--- src/rtl/result_uart_tx.sv ---
// 8N1 UART transmitter for the test-flow result word: optional sync byte, then the
// payload bytes LS byte first, with a one-cycle txFinish pulse after the last stop bit.
module result_uart_tx #(
    parameter int unsigned CLKS_PER_BIT = 434,
    parameter int unsigned NUM_BYTES    = 4,
    parameter int unsigned SEND_HEADER  = 1,
    parameter logic [7:0]  HEADER_BYTE  = 8'hA5
) (
    input  logic                   clk,
    input  logic                   reset,
    input  logic                   start_tx,
    input  logic [8*NUM_BYTES-1:0] result_data,
    output logic                   tx,
    output logic                   busy,
    output logic                   txFinish
);

    localparam int unsigned TOTAL  = NUM_BYTES + ((SEND_HEADER != 0) ? 1 : 0);
    localparam int unsigned DATA_W = 8 * NUM_BYTES;
    localparam int unsigned BAUD_W = $clog2(CLKS_PER_BIT);
    localparam int unsigned IDX_W  = $clog2(TOTAL + 1);

    localparam logic [BAUD_W-1:0] BAUD_LAST = BAUD_W'(CLKS_PER_BIT - 1);
    localparam logic [IDX_W-1:0]  LAST_BYTE = IDX_W'(TOTAL - 1);

    typedef enum logic [1:0] {
        IDLE,
        START,
        DATA,
        STOP
    } state_t;

    state_t             r_state;
    logic [BAUD_W-1:0]  r_baud;
    logic [2:0]         r_bitIdx;
    logic [IDX_W-1:0]   r_byteIdx;
    logic [7:0]         r_shift;
    logic [DATA_W-1:0]  r_data;
    logic               r_tx;
    logic               r_busy;
    logic               r_txFinish;

    state_t             w_state;
    logic [BAUD_W-1:0]  w_baud;
    logic [2:0]         w_bitIdx;
    logic [IDX_W-1:0]   w_byteIdx;
    logic [7:0]         w_shift;
    logic [DATA_W-1:0]  w_data;
    logic               w_tx;
    logic               w_busy;
    logic               w_txFinish;
    logic               w_bitDone;

    assign w_bitDone = (r_baud == BAUD_LAST);

    always_ff @(posedge clk or negedge reset) begin
        if (!reset) begin
            r_state    <= IDLE;
            r_baud     <= '0;
            r_bitIdx   <= '0;
            r_byteIdx  <= '0;
            r_shift    <= '0;
            r_data     <= '0;
            r_tx       <= 1'b1;
            r_busy     <= 1'b0;
            r_txFinish <= 1'b0;
        end else begin
            r_state    <= w_state;
            r_baud     <= w_baud;
            r_bitIdx   <= w_bitIdx;
            r_byteIdx  <= w_byteIdx;
            r_shift    <= w_shift;
            r_data     <= w_data;
            r_tx       <= w_tx;
            r_busy     <= w_busy;
            r_txFinish <= w_txFinish;
        end
    end

    // r_shift holds the byte on the wire; r_data holds the payload bytes still to be sent.
    always_comb begin
        w_state    = r_state;
        w_baud     = r_baud;
        w_bitIdx   = r_bitIdx;
        w_byteIdx  = r_byteIdx;
        w_shift    = r_shift;
        w_data     = r_data;
        w_tx       = r_tx;
        w_busy     = r_busy;
        w_txFinish = 1'b0;

        unique case (r_state)
            IDLE: begin
                w_baud = '0;
                if (start_tx) begin
                    w_state   = START;
                    w_bitIdx  = '0;
                    w_byteIdx = '0;
                    w_busy    = 1'b1;
                    w_tx      = 1'b0;
                    if (SEND_HEADER != 0) begin
                        w_shift = HEADER_BYTE;
                        w_data  = result_data;
                    end else begin
                        w_shift = result_data[7:0];
                        w_data  = result_data >> 8;
                    end
                end
            end

            START: begin
                if (w_bitDone) begin
                    w_baud   = '0;
                    w_state  = DATA;
                    w_bitIdx = '0;
                    w_tx     = r_shift[0];
                end else begin
                    w_baud = r_baud + 1'b1;
                end
            end

            DATA: begin
                if (w_bitDone) begin
                    w_baud = '0;
                    if (r_bitIdx == 3'd7) begin
                        w_state = STOP;
                        w_tx    = 1'b1;
                    end else begin
                        w_bitIdx = r_bitIdx + 3'd1;
                        w_shift  = r_shift >> 1;
                        w_tx     = r_shift[1];
                    end
                end else begin
                    w_baud = r_baud + 1'b1;
                end
            end

            STOP: begin
                if (w_bitDone) begin
                    w_baud = '0;
                    if (r_byteIdx == LAST_BYTE) begin
                        w_state    = IDLE;
                        w_busy     = 1'b0;
                        w_txFinish = 1'b1;
                        w_tx       = 1'b1;
                    end else begin
                        w_state   = START;
                        w_byteIdx = r_byteIdx + 1'b1;
                        w_shift   = r_data[7:0];
                        w_data    = r_data >> 8;
                        w_tx      = 1'b0;
                    end
                end else begin
                    w_baud = r_baud + 1'b1;
                end
            end

            default: begin
                w_state = IDLE;
                w_baud  = '0;
                w_tx    = 1'b1;
                w_busy  = 1'b0;
            end
        endcase
    end

    assign tx       = r_tx;
    assign busy     = r_busy;
    assign txFinish = r_txFinish;

endmodule

--- config.mk ---
export PLATFORM = asap7
export DESIGN_NAME = result_uart_tx
export DESIGN_NICKNAME = d
export VERILOG_FILES = /design/src/rtl/result_uart_tx.sv
export SDC_FILE = /design/constraint.sdc
export NUM_CORES = 1
export LEC_CHECK = 0
export BUFFER_PORTS_ARGS = -buffer_cell BUFx2_ASAP7_75t_R
export CORE_UTILIZATION = 40
export CORNER = TC
export CTS_CLUSTER_DIAMETER = 30
export DETAILED_ROUTE_END_ITERATION = 7
export HOLD_SLACK_MARGIN = 15.0
export PLACE_DENSITY_LB_ADDON = 0.15
export SLEW_MARGIN = 20
export SYNTH_ARGS = -nofsm -noshare
export SYNTH_HDL_FRONTEND = slang
export SYNTH_SLANG_ARGS = --single-unit
--- constraint.sdc ---
# times in ps, capacitances in fF
create_clock -name clk -period 707 [get_ports clk]
set_input_delay 0 -clock clk [delete_from_list [all_inputs] [get_ports clk]]
set_output_delay 0 -clock clk [all_outputs]
set_load 0.5 [all_outputs]
Yosys cells after proc, flatten, opt, wreduce, memory -nomap -nowiden

Index checks and enable logic that the tools add are counted.

Flip-flop bits (word level): 60
Output and inout bits: 3

Add/subtract/negate cells: 3
Equal/unequal tests: 14
Muxes and demuxes: 40
Reduce and logical (&&, ||, !) cells: 11

Operators with widths:

| kind                                                          | count |
|---|---|
| 32-bit 2-to-1 mux                                             | 3 |
| 32-bit one-hot mux with 2 select lines                        | 1 |
| 8-bit 2-to-1 mux                                              | 5 |
| 8-bit one-hot mux with 3 select lines                         | 1 |
| 3-bit 2-to-1 mux                                              | 6 |
| 9-bit one-hot mux with 2 select lines                         | 1 |
| 2-bit inequality test, second input constant                  | 8 |
| 1-bit 2-to-1 mux                                              | 12 |
| 4-bit AND reduction                                           | 3 |
| 2-bit 2-to-1 mux                                              | 5 |
| 5-bit AND reduction                                           | 2 |
| 9-bit by 1-bit adder with 9-bit output, second input constant | 1 |
| 9-bit equality test, second input constant                    | 1 |
| 9-bit 2-to-1 mux                                              | 1 |
| 3-bit one-hot mux with 3 select lines                         | 1 |
| 2-bit one-hot mux with 4 select lines                         | 1 |
| 3-bit by 1-bit adder with 3-bit output, second input constant | 2 |
| 3-bit equality test, second input constant                    | 2 |
| 3-bit one-hot mux with 2 select lines                         | 1 |
| 6-bit AND reduction                                           | 1 |
| 3-bit nonzero test                                            | 2 |
| 2-bit equality test, second input constant                    | 2 |
| 1-bit one-hot mux with 4 select lines                         | 1 |
| 3-bit OR reduction                                            | 1 |
| other kinds (4)                                               | 4 |

Logic depth before layout (Yosys ltp)

Gate-level depths: netlist of the first run.

Depth in word-level cells: 4
Gate-level depth with buffers: 7
Depth with buffers taken out: 5

Least setup slack after synthesis of the first run

Ideal clock, no wire load.

Path type: flip-flop to flip-flop
Start point: reg r_state[1]
End point: reg r_shift[0]
Setup time: 8.7 ps
Arrival time: 265.0 ps
Required time: 698.3 ps
Setup slack: 433.3 ps
Stages on the path, launching flop included: 6
Buffers on the path: 1
Clock period less this slack: 273.7 ps
Cells stage by stage: DFFASRHQNx1 -> BUFx6f -> OR4x1 -> AOI21x1 -> AOI221x1 -> OA21x2

Cells in the longest elaborated chain, start to end: 3
Elaborated cells between the ends (all ways): 11
Classes of those cells: eq/ne: 7; mux: 1; reduce/logical: 3

Ends and longest elaborated chain:

| element                                                                             | RTL line | RTL |
|---|---|---|
| start, declared                                                                     | 33       | `state_t r_state;` |
| start signal, assigned                                                              | 68       | `r_state <= w_state;` |
| 2-bit equality test / 2-bit zero test (equally long branches)                       | 92       | `unique case (r_state)` |
| 2-bit inequality test (no source line) / 3-bit nonzero test (equally long branches) | --       |  |
| 6-bit AND reduction (no source line)                                                | --       |  |
| end signal, assigned                                                                | 72       | `r_shift <= w_shift;` |
| end, declared                                                                       | 37       | `logic [7:0] r_shift;` |

Several ways; a longest one is shown, not always the timed one.
A chain may end at the register's enable or synchronous reset.

Final worst setup path of the first run

Start point: reg r_state[1]
End point: reg r_data[4]

Cells in the longest elaborated chain, start to end: 3
Elaborated cells between the ends (all ways): 8
Classes of those cells: eq/ne: 4; mux: 1; reduce/logical: 3

Ends and longest elaborated chain:

| element                                                                             | RTL line | RTL |
|---|---|---|
| 2-bit equality test / 2-bit zero test (equally long branches)                       | 92       |  |
| 2-bit inequality test (no source line) / 2-bit nonzero test (equally long branches) | --       |  |
| 4-bit AND reduction (no source line)                                                | --       |  |
| end signal, assigned                                                                | 73       | `r_data <= w_data;` |
| end, declared                                                                       | 38       | `logic [DATA_W-1:0] r_data;` |

Several ways; a longest one is shown, not always the timed one.

==> results of run 1 <==
==> path summary, 6_finish.rpt <==
check | slack, ps | startpoint | cells past startpoint | end
max | 221 | r_state[1]$_DFFE_PN0P_ | 4 | r_data[4]$_DFFE_PN0P_
max reg2reg | 221 | r_state[1]$_DFFE_PN0P_ | 4 | r_data[4]$_DFFE_PN0P_
max in group asynchronous | 600 | reset | 5 | tx$_DFFE_PN1P_
min in group asynchronous | 22 | reset | 5 | r_baud[4]$_DFF_PN0_
min | 16 | start_tx | 5 | r_shift[3]$_DFFE_PN0P_
min reg2reg | 56 | r_shift[6]$_DFFE_PN0P_ | 1 | r_shift[6]$_DFFE_PN0P_
==> state kept, by name, indices dropped and copies added, names as in the netlist <==
name	flops
tx	1
r_state	2
txFinish	1
r_bitIdx	3
r_shift	8
r_data	32
busy	1
r_byteIdx	3
r_baud	9
==> cells by family after synthesis <==
kind of cell | count (synthesis) | synth area share
buffers and inverters | 39 | 0.0530
other | 1 | 0.000935
DFF | 60 | 0.486
xor gates and xnor gates | 3 | 0.0103
and+or+nand+nor | 129 | 0.251
AOI/OAI and AO/OA | 92 | 0.199
==> cell usage after synthesis <==
cell type	instances
NOR2x1	61
DFFASRHQNx1	60
AO21x1	58
INVx1	19
AND3x1	15
BUFx2	15
AND2x2	14
OR4x1	10
AO32x1	9
NAND2x1	9
OAI21x1	7
AOI21x1	6
OA21x2	6
AND4x1	5
OR2x2	5
OR3x1	5
BUFx3	3
OR5x1	3
BUFx6f	2
OA211x2	2
XOR2x2	2
AO31x2	1
AOI221x1	1
NOR2x2	1
NOR3x1	1
OA222x2	1
OA31x2	1
TIEHIx1	1
XNOR2x2	1
==> per-stage QoR <==
step | worst slack (ps) | power, mW | cell area (µm²)
final | 221 | 0.185 | 63.5
after floorplan | 433 | 0.0799 | 49.4
after CTS | 233 | 0.184 | 62.4
after global routing | 202 | 0.190 | 63.5
after detailed placement | 239 | 0.0855 | 52.8
after global placement | 243 | 0.0855 | 52.8
==> timing repair <==
action,CTS,global route
setup endpoints to repair,0,0
gates resized for setup,0,0
setup buffers,0,0
hold buffers,102,8
hold endpoints to repair,97,8
==> routing by layer <==
layer,vias up,wire (µm)
M1,1454,-
M2,2024,354
M3,156,490
M4,33,65
M5,0,27
M6,0,0
M7,-,0
==> worst min-delay path: cells and delay by family <==
family          cells  cell delay [ps]
buf+inv             3               40
compound gates      2               52
==> power groups by stage <==
| stage | sequential (mW) | clock (mW) | combinational [mW] |
|---|---|---|---|
| 2_1_floorplan | 0.0757 | 0 | 0.00412 |
| 3_3_place_gp | 0.0758 | 0 | 0.00972 |
| 3_5_place_dp | 0.0758 | 0 | 0.00969 |
| 4_1_cts | 0.0735 | 0.0927 | 0.0182 |
| 5_1_grt | 0.0734 | 0.0963 | 0.0204 |
| 6_report | 0.0735 | 0.0924 | 0.0193 |
==> final cells by class <==
cell class	count	share of cell area
flip-flops and latches	60	0.358
multi-input cells	224	0.339
repair buffers	150	0.179
tie cells	60	0.0413
well taps	78	0.0358
clock buffers	15	0.0324
inverters	19	0.0131
clock inverters	1	0.00138
==> results by group, run 1 <==
Finish
  – Final core occ: 0.561
  – Fin nets: 559
  – Multi-input logic area: roughly 22 µm²
  – Commonest non-fill, non-tap cell in the layout: BUFx2
  – Non-Filler Instances: 607
  – Diode count: 0
  – # fillers: roughly 610
  – Area added between synthesis and finish: 35.7%
  – FF/Latch Area: around 23 µm²
  – Proportion of layout cells with a drive suffix above 1: 0.378
  – Commonest non-fill, non-tap cells in the layout: BUFx2, NOR2x1, DFFASRHQNx1, TIEHIx1, AO21x1

Worst setup path
  – Slowest cell on crit path: AO31x2
  – Req. time, crit path: around 760 ps
  – Crit-path cells: AND3x1, AO31x2, NOR2x1, AO21x1
  – Critical Path Start Type: register
  – WP buf/inv: 0
  – CP Max Fanout: 51
  – Family with the most delay on the worst path: compound AO/OA/AOI/OAI gates
  – Type of the worst setup path: reg2reg
  – Critical path endpoint category: register
  – Arr. time, crit path: about 540 ps
  – Critical Path Max Stage Delay: 141 ps

STA
  – Worst relative slew slack: 0.243
  – Final setup vio count: 0
  – Hold violation count in the final report: 0
  – Slew Limit Fails: 0
  – Min Tclk post-route: between 400 and 500 ps
  – Tcrit/Tclk final: 0.687
  – Fmax: between 2 and 2.5 GHz
  – Clock Skew: 4.32 ps
  – Sum of negative setup slack: 0 ps
  – Worst-Margin Slew: about 240 ps
  – Fin Hold WS: around 16 ps
  – RSZ-0062 raised after global routing: false

Route
  – DR pass1 iterations: 4
  – Final WL: 938 µm
  – # DRC: 0
  – DR vias: approximately 3,700
  – Final antenna-violating net count: 0
  – Via density: 6.04
  – Iter 0 DRT Violations: 85
  – Wire per inst: around 1.5 µm

Global route
  – Global-route wire length before repair: ~1600 µm
  – Largest net degree at the start of global routing: slightly above 60
  – Total gr overflow: 0
  – M4 Use GR: 0.0277
  – GR peak layer: M2
  – GRT M3 Usage: 0.150
  – Number of global-route vias before repair: 3,505
  – M2 usage: 0.155
  – GRT Total Usage: 0.0726

Logic synthesis
  – Top cell type by total area after synthesis: DFFASRHQNx1
  – Synth top area cells: DFFASRHQNx1, NOR2x1, AO21x1
  – Area of the mapped netlist: 46.8 µm²
  – Netlist cell types: 29
  – Yosys top cell area share: 0.486
  – Sequential-to-total area share from yosys stat: 0.486
  – FF+latch count, synth: 60
  – Syn_area_per_cell: about 0.14 µm²
  – Warnings, synthesis: 1
  – Syn Inst Count: 324

Flow run
  – MaxCap Viol Count: 0

Clock network
  – Total CTS buffers: 9
  – Root Buffer: BUFx4
  – CTS Sinks: 60
  – Max clock buf depth: 2
  – CTS clk-pin slew, worst paths: ~21 ps
  – Worst skew pair latency: just over 60 ps
  – H-tree level count: 3
  – CTS tree: built

Pwr
  – Int Power: roughly 140 µW
  – Max rail drop VDD: just over 0.9 mV
  – Gate power share: 0.104
  – Switching portion of total power: 0.245
  – Sequential share of power: 0.397
  – Leakage power total: 52.5 nW
  – Net Switching: about 45 µW
  – Power density cells: slightly below 3000 nW/µm²
  – Clock Power Share: 0.499

Placement
  – I/O Buffers: 37
  – Routability cong.: between 0.5 and 0.6
  – Post-DP HPWL: between 500 and 600 µm
  – Placed insts: approximately 480

Floorplanning
  – Initial Utilization: 0.413
  – DIE HEIGHT: about 13 µm
  – Core Rows: 39
  – Die area: about 160 µm²
  – Core area: around 110 µm²
  – Chip width: between 10 and 15 µm
  – Io pins: 38

Hold path
  – Hold crit path type: in2reg

Status
  – Status: finished, final reports clean
(Power assumes the default switching activity.)
==> run 2, diff against run 1 <==
==> constraint.sdc (replaced) <==
# times in ps, capacitances in fF
create_clock -name clk -period 500 [get_ports clk]
set_input_delay 0 -clock clk [delete_from_list [all_inputs] [get_ports clk]]
set_output_delay 0 -clock clk [all_outputs]
set_load 0.5 [all_outputs]
==> results by group, run 2 (synthesized netlist as in run 1, its figures left out) <==
Route
  – Iter 0 DRT Violations: approximately 110
  – M3 wire length: around 480 µm
  – Final WL: roughly 940 µm
  – DR vias: 3,633
  – M2 WL: about 360 µm
  – # DRC: 0
  – DR pass1 iterations: 2
  – Wire per inst: around 1.5 µm
  – Final antenna-violating net count: 0
  – M4 wire length: ~64 µm
  – Via density: approximately 6

Finish
  – Area added between synthesis and finish: 34.2%
  – Proportion of layout cells with a drive suffix above 1: 0.377
  – Non-Filler Instances: ~600
  – Number of flip-flops in the largest register: 32
  – # fillers: 576
  – Commonest non-fill, non-tap cell in the layout: BUFx2
  – Commonest non-fill, non-tap cells in the layout: BUFx2, NOR2x1, DFFASRHQNx1, TIEHIx1, AO21x1
  – Fin nets: between 500 and 600
  – Diode count: 0
  – Biggest register: r_data
  – Biggest regs: r_data: 32 flops, r_baud: 9 flops, r_shift: 8 flops

Worst setup path
  – CP Max Fanout: 34
  – Type of the worst setup path: reg2reg
  – Most Frequent Cell on Critical Path: AO21x1
  – Req. time, crit path: roughly 540 ps
  – Arr. time, crit path: roughly 410 ps
  – Setup slack, reg-to-reg: about 130 ps
  – R2r startpoint: r_state[1]$_DFFE_PN0P_
  – Critical Path Max Stage Delay: about 100 ps
  – Reg2Reg Capture Point: r_data[6]$_DFFE_PN0P_
  – Slowest cell on crit path: DFFASRHQNx1
  – Critical path endpoint category: register
  – FF-to-FF path depth: 7
  – Crit-path cells: BUFx3, OR2x2, BUFx6f, NOR2x1, AO21x1, BUFx2, AO21x1
  – Critical Path Start Type: register

Clock network
  – H-tree level count: 3
  – CTS tree: built
  – CTS clk-pin slew, worst paths: slightly below 20 ps
  – Total CTS buffers: 9
  – Post-CTS Resized: 0
  – CTS Sinks: 60
  – Root Buffer: BUFx4
  – Max clock buf depth: 2
  – Worst skew pair latency: about 61 ps

STA
  – Sum of negative setup slack: 0 ps
  – Worst relative slew slack: 0.398
  – Fin Hold WS: between 10 and 15 ps
  – Clock Skew: 3.61 ps
  – Fmax: 2.70 GHz
  – Worst-Margin Slew: ~190 ps
  – Min Tclk post-route: 371 ps
  – Final setup vio count: 0
  – RSZ-0062 raised after global routing: false
  – Tcrit/Tclk final: 0.742
  – Hold violation count in the final report: 0
  – Worst Slack Setup Final: 129 ps
  – Slew Limit Fails: 0

Pwr
  – Leakage power total: between 50 and 60 nW
  – Sequential share of power: 0.438
  – Net Switching: between 60 and 70 µW
  – Int Power: between 150 and 200 µW
  – Switching portion of total power: 0.258
  – Max rail drop VDD: approximately 1.5 mV
  – Power density cells: ~3800 nW/µm²
  – Gate power share: 0.113
  – Clock Power Share: 0.448

Floorplanning
  – Core Rows: 39
  – Die area: around 160 µm²
  – Io pins: 38
  – Core area: about 110 µm²
  – DIE HEIGHT: roughly 13 µm
  – Chip width: roughly 13 µm
  – Initial Utilization: 0.413

Global route
  – Total gr overflow: 0
  – GRT Total Usage: 0.0722
  – Number of global-route vias before repair: ~3,400
  – Largest net degree at the start of global routing: 61
  – Global-route wire length before repair: roughly 1500 µm

Placement
  – Placed insts: 483
  – I/O Buffers: 37
  – Post-DP HPWL: 585 µm
  – Post-Place Worst Slack: between 100 and 150 ps
  – Routability cong.: 0.512

Status
  – Status: finished, final reports clean

Hold path
  – Hold crit path type: in2async

Flow run
  – MaxCap Viol Count: 0
[run 2: changes by cell type in the layout (fill, tap and decap cells not counted), sizes merged]
| cell | previous run | this run |
|---|---|---|
| BUF | 165 | 164 |
[run 2: what timing repair did]
action | 4_1_cts | 5_1_grt
hold endpoints to repair | 97 | 7
hold buffers | 101 | 7
setup buffers | 0 | 0
[run 2: how the worst max path moves through the flow]
| stage | from | to | slack [ps] | cells after the start |
|---|---|---|---|---|
| 2_1_floorplan | r_state[1]$_DFFE_PN0P_ | r_shift[0]$_DFFE_PN0P_ | 226 | 5 |
| 3_3_place_gp | r_state[0]$_DFFE_PN0P_ | r_byteIdx[0]$_DFFE_PN0P_ | 145 | 6 |
| 3_5_place_dp | r_state[0]$_DFFE_PN0P_ | r_byteIdx[0]$_DFFE_PN0P_ | 141 | 6 |
| 4_1_cts | r_state[1]$_DFFE_PN0P_ | r_data[6]$_DFFE_PN0P_ | 137 | 7 |
| 5_1_grt | r_state[1]$_DFFE_PN0P_ | r_data[6]$_DFFE_PN0P_ | 115 | 7 |
| 6_report | r_state[1]$_DFFE_PN0P_ | r_data[6]$_DFFE_PN0P_ | 129 | 7 |
[run 2: cell type report]
class / count / area [µm²] / area share
Clock inverter: 1 / 0.0729 / 0.00116
Timing Repair Buffer: 150 / 11.1 / 0.177
Tie cell: 60 / 2.62 / 0.0418
Inverter: 19 / 0.831 / 0.0132
Multi-Input combinational cell: 224 / 21.5 / 0.343
Sequential cell: 60 / 22.7 / 0.362
Tap cell: 78 / 2.27 / 0.0362
Clock buffer: 14 / 1.59 / 0.0253
[run 2: metrics by stage]
stage	utilization	total power, mW	area (µm²)
2_1_floorplan	-	0.113	49.4
3_3_place_gp	0.471	0.121	53.2
3_5_place_dp	0.471	0.121	53.2
4_1_cts	0.550	0.237	62.3
5_1_grt	0.555	0.245	62.8
6_report	0.555	0.237	62.8
[run 2: critical path, delay by kind of cell, from the launching register on]
kind / cells / cell delay, ps
and+or+nand+nor: 2 / 83
DFF: 1 / 101
buffers and inverters: 3 / 117
AOI/OAI and AO/OA: 2 / 35
[run 2: metal layers]
layer,vias to the layer above,part of all wire,global-route usage
M1,1453,-,-
M2,1990,0.38,0.154
M3,148,0.51,0.148
M4,38,0.068,0.0216
M5,4,0.039,0.0301
M6,0,0,0
M7,-,0,0
[run 2: power by group through the flow]
| stage | sequential (mW) | clock, mW | combinational (mW) |
|---|---|---|---|
| finish | 0.104 | 0.106 | 0.0269 |
| global route | 0.104 | 0.113 | 0.0285 |
| CTS | 0.104 | 0.107 | 0.0256 |
| detailed placement | 0.107 | 0 | 0.0138 |
| global placement | 0.107 | 0 | 0.0138 |
| floorplan | 0.107 | 0 | 0.00581 |
==> run 3, diff against run 2 <==
==> constraint.sdc (replaced) <==
# times in ps, capacitances in fF
create_clock -name clk -period 330 [get_ports clk]
set_input_delay 0 -clock clk [delete_from_list [all_inputs] [get_ports clk]]
set_output_delay 0 -clock clk [all_outputs]
set_load 0.5 [all_outputs]
==> results by group, run 3 (synthesized netlist as in run 1, its figures left out) <==
Status
  – Status: finished, final reports clean

Clock network
  – CTS tree: built
  – Root Buffer: BUFx4
  – CTS clk-pin slew, worst paths: 20 ps
  – Total CTS buffers: 9
  – CTS Sinks: 60
  – H-tree level count: 3
  – Max clock buf depth: 2
  – Worst skew pair latency: between 60 and 70 ps

STA
  – Clock Skew: 4.58 ps
  – Worst-Margin Slew: ~110 ps
  – Sum of negative setup slack: 0 ps
  – Tcrit/Tclk final: 0.938
  – Min Tclk post-route: approximately 310 ps
  – Fin Hold WS: around 19 ps
  – Worst relative slew slack: 0.657
  – Final setup vio count: 0
  – Worst Slack Setup Final: 20.4 ps
  – Fmax: 3.23 GHz
  – Hold violation count in the final report: 0
  – RSZ-0062 raised after global routing: false
  – Slew Limit Fails: 0

Route
  – Wire per inst: 1.53 µm
  – Final antenna-violating net count: 0
  – Iter 0 DRT Violations: 80
  – Final WL: about 940 µm
  – DR pass1 iterations: 4
  – M3 wire length: ~480 µm
  – # DRC: 0
  – Via density: between 6 and 7
  – M4 wire length: approximately 74 µm
  – M2 WL: about 370 µm
  – DR vias: about 3,700

Worst setup path
  – Reg2Reg Capture Point: r_data[25]$_DFFE_PN0P_
  – R2r startpoint: r_baud[5]$_DFF_PN0_
  – Worst Setup EP: r_data[25]$_DFFE_PN0P_
  – CP Max Fanout: 9
  – Critical path endpoint category: register
  – Req. time, crit path: roughly 390 ps
  – Slowest cell on crit path: DFFASRHQNx1
  – Crit-path cells: NOR2x1, AND4x1, NAND2x1, OR3x1, AO32x1, BUFx2
  – Crit. Startpoint: r_baud[5]$_DFF_PN0_
  – Critical Path Start Type: register
  – Type of the worst setup path: reg2reg
  – Arr. time, crit path: about 370 ps
  – Setup slack, reg-to-reg: 20 ps
  – FF-to-FF path depth: 6
  – CP Depth: 6
  – WP buf/inv: 1
  – Family with the most delay on the worst path: simple AND/OR/NAND/NOR gates
  – Critical Path Max Stage Delay: about 74 ps

Global route
  – Largest net degree at the start of global routing: between 60 and 70
  – Total gr overflow: 0
  – Number of global-route vias before repair: roughly 3,300
  – Global-route wire length before repair: 1550 µm
  – GRT Total Usage: 0.0726

Pwr
  – Final Power: between 300 and 400 µW
  – Leakage power total: 53.7 nW
  – Power density cells: approximately 5900 nW/µm²
  – Max rail drop VDD: roughly 2.5 mV

Hold path
  – Hold crit path type: in2async

Finish
  – Commonest non-fill, non-tap cells in the layout: BUFx2, NOR2x1, DFFASRHQNx1, TIEHIx1, AO21x1
  – Non-Filler Instances: approximately 620
  – Biggest register: r_data
  – Proportion of layout cells with a drive suffix above 1: 0.390
  – Final Cell Area: ~64 µm²
  – Area added between synthesis and finish: 37.1%
  – Number of flip-flops in the largest register: 32
  – Diode count: 0
  – Fin nets: roughly 570
  – Biggest regs: r_data: 32 flops, r_baud: 9 flops, r_shift: 8 flops
  – Final core occ: 0.567
  – Commonest non-fill, non-tap cell in the layout: BUFx2

Floorplanning
  – Io pins: 38
  – Chip width: 12.8 µm
  – DIE HEIGHT: around 13 µm
  – Initial Utilization: 0.413
  – Core Rows: 39
  – Core area: roughly 110 µm²
  – Die area: 164 µm²

Placement
  – Post-Place Cell Area: 53.9 µm²
  – Placed insts: about 490
  – Routability cong.: between 0.5 and 0.6
  – Post-Place Worst Slack: 15.2 ps
  – Post-DP HPWL: a little over 600 µm
  – I/O Buffers: 37

Flow run
  – MaxCap Viol Count: 0
[run 3: metal layers]
layer  up-vias  GRT usage  share of wire
M1        1474          -              -
M2        2000      0.169           0.39
M3         211      0.142           0.51
M4          25     0.0250          0.078
M5           0     0.0203          0.022
M6           0          0              0
M7           -          0              0
[run 3: final cells by class]
cell class	count	area (µm²)
Clock buffer	14	1.78
Clock inverter	2	0.146
Fill cell	563	49.0
Inverter	19	0.831
Multi-Input combinational cell	224	21.5
Sequential cell	60	22.7
Tap cell	78	2.27
Tie cell	60	2.62
Timing Repair Buffer	160	12.2
[run 3: worst min-delay path by stage]
stage,slack (ps),to,cells after the start,from
after detailed placement,27,r_data[25]$_DFFE_PN0P_,2,result_data[25]
after CTS,7,r_data[29]$_DFFE_PN0P_,5,result_data[29]
after floorplan,-27,tx$_DFFE_PN1P_,0,reset
after global routing,22,r_baud[6]$_DFF_PN0_,6,reset
after global placement,27,r_data[30]$_DFFE_PN0P_,2,result_data[30]
final,19,r_baud[6]$_DFF_PN0_,6,reset
[run 3: where the power goes]
group / switching (mW) / leakage (nW) / internal [mW]
logic: 0.0176 / 40.3 / 0.0243
registers: 0 / 10.9 / 0.157
clock network: 0.0798 / 2.46 / 0.102
[run 3: what timing repair did]
action / in CTS / in global routing
setup endpoints to repair: 0 / 4
hold buffers: 103 / 9
setup buffers: 0 / 1
hold endpoints to repair: 98 / 12
[run 3: worst register-to-register path, delay by kind of cell (launching register included)]
family	cells	stage delay, ps
AND/OR/NAND/NOR	4	168
flip-flops	1	74
AO/OA/AOI/OAI	1	44
buffers and inverters	1	20
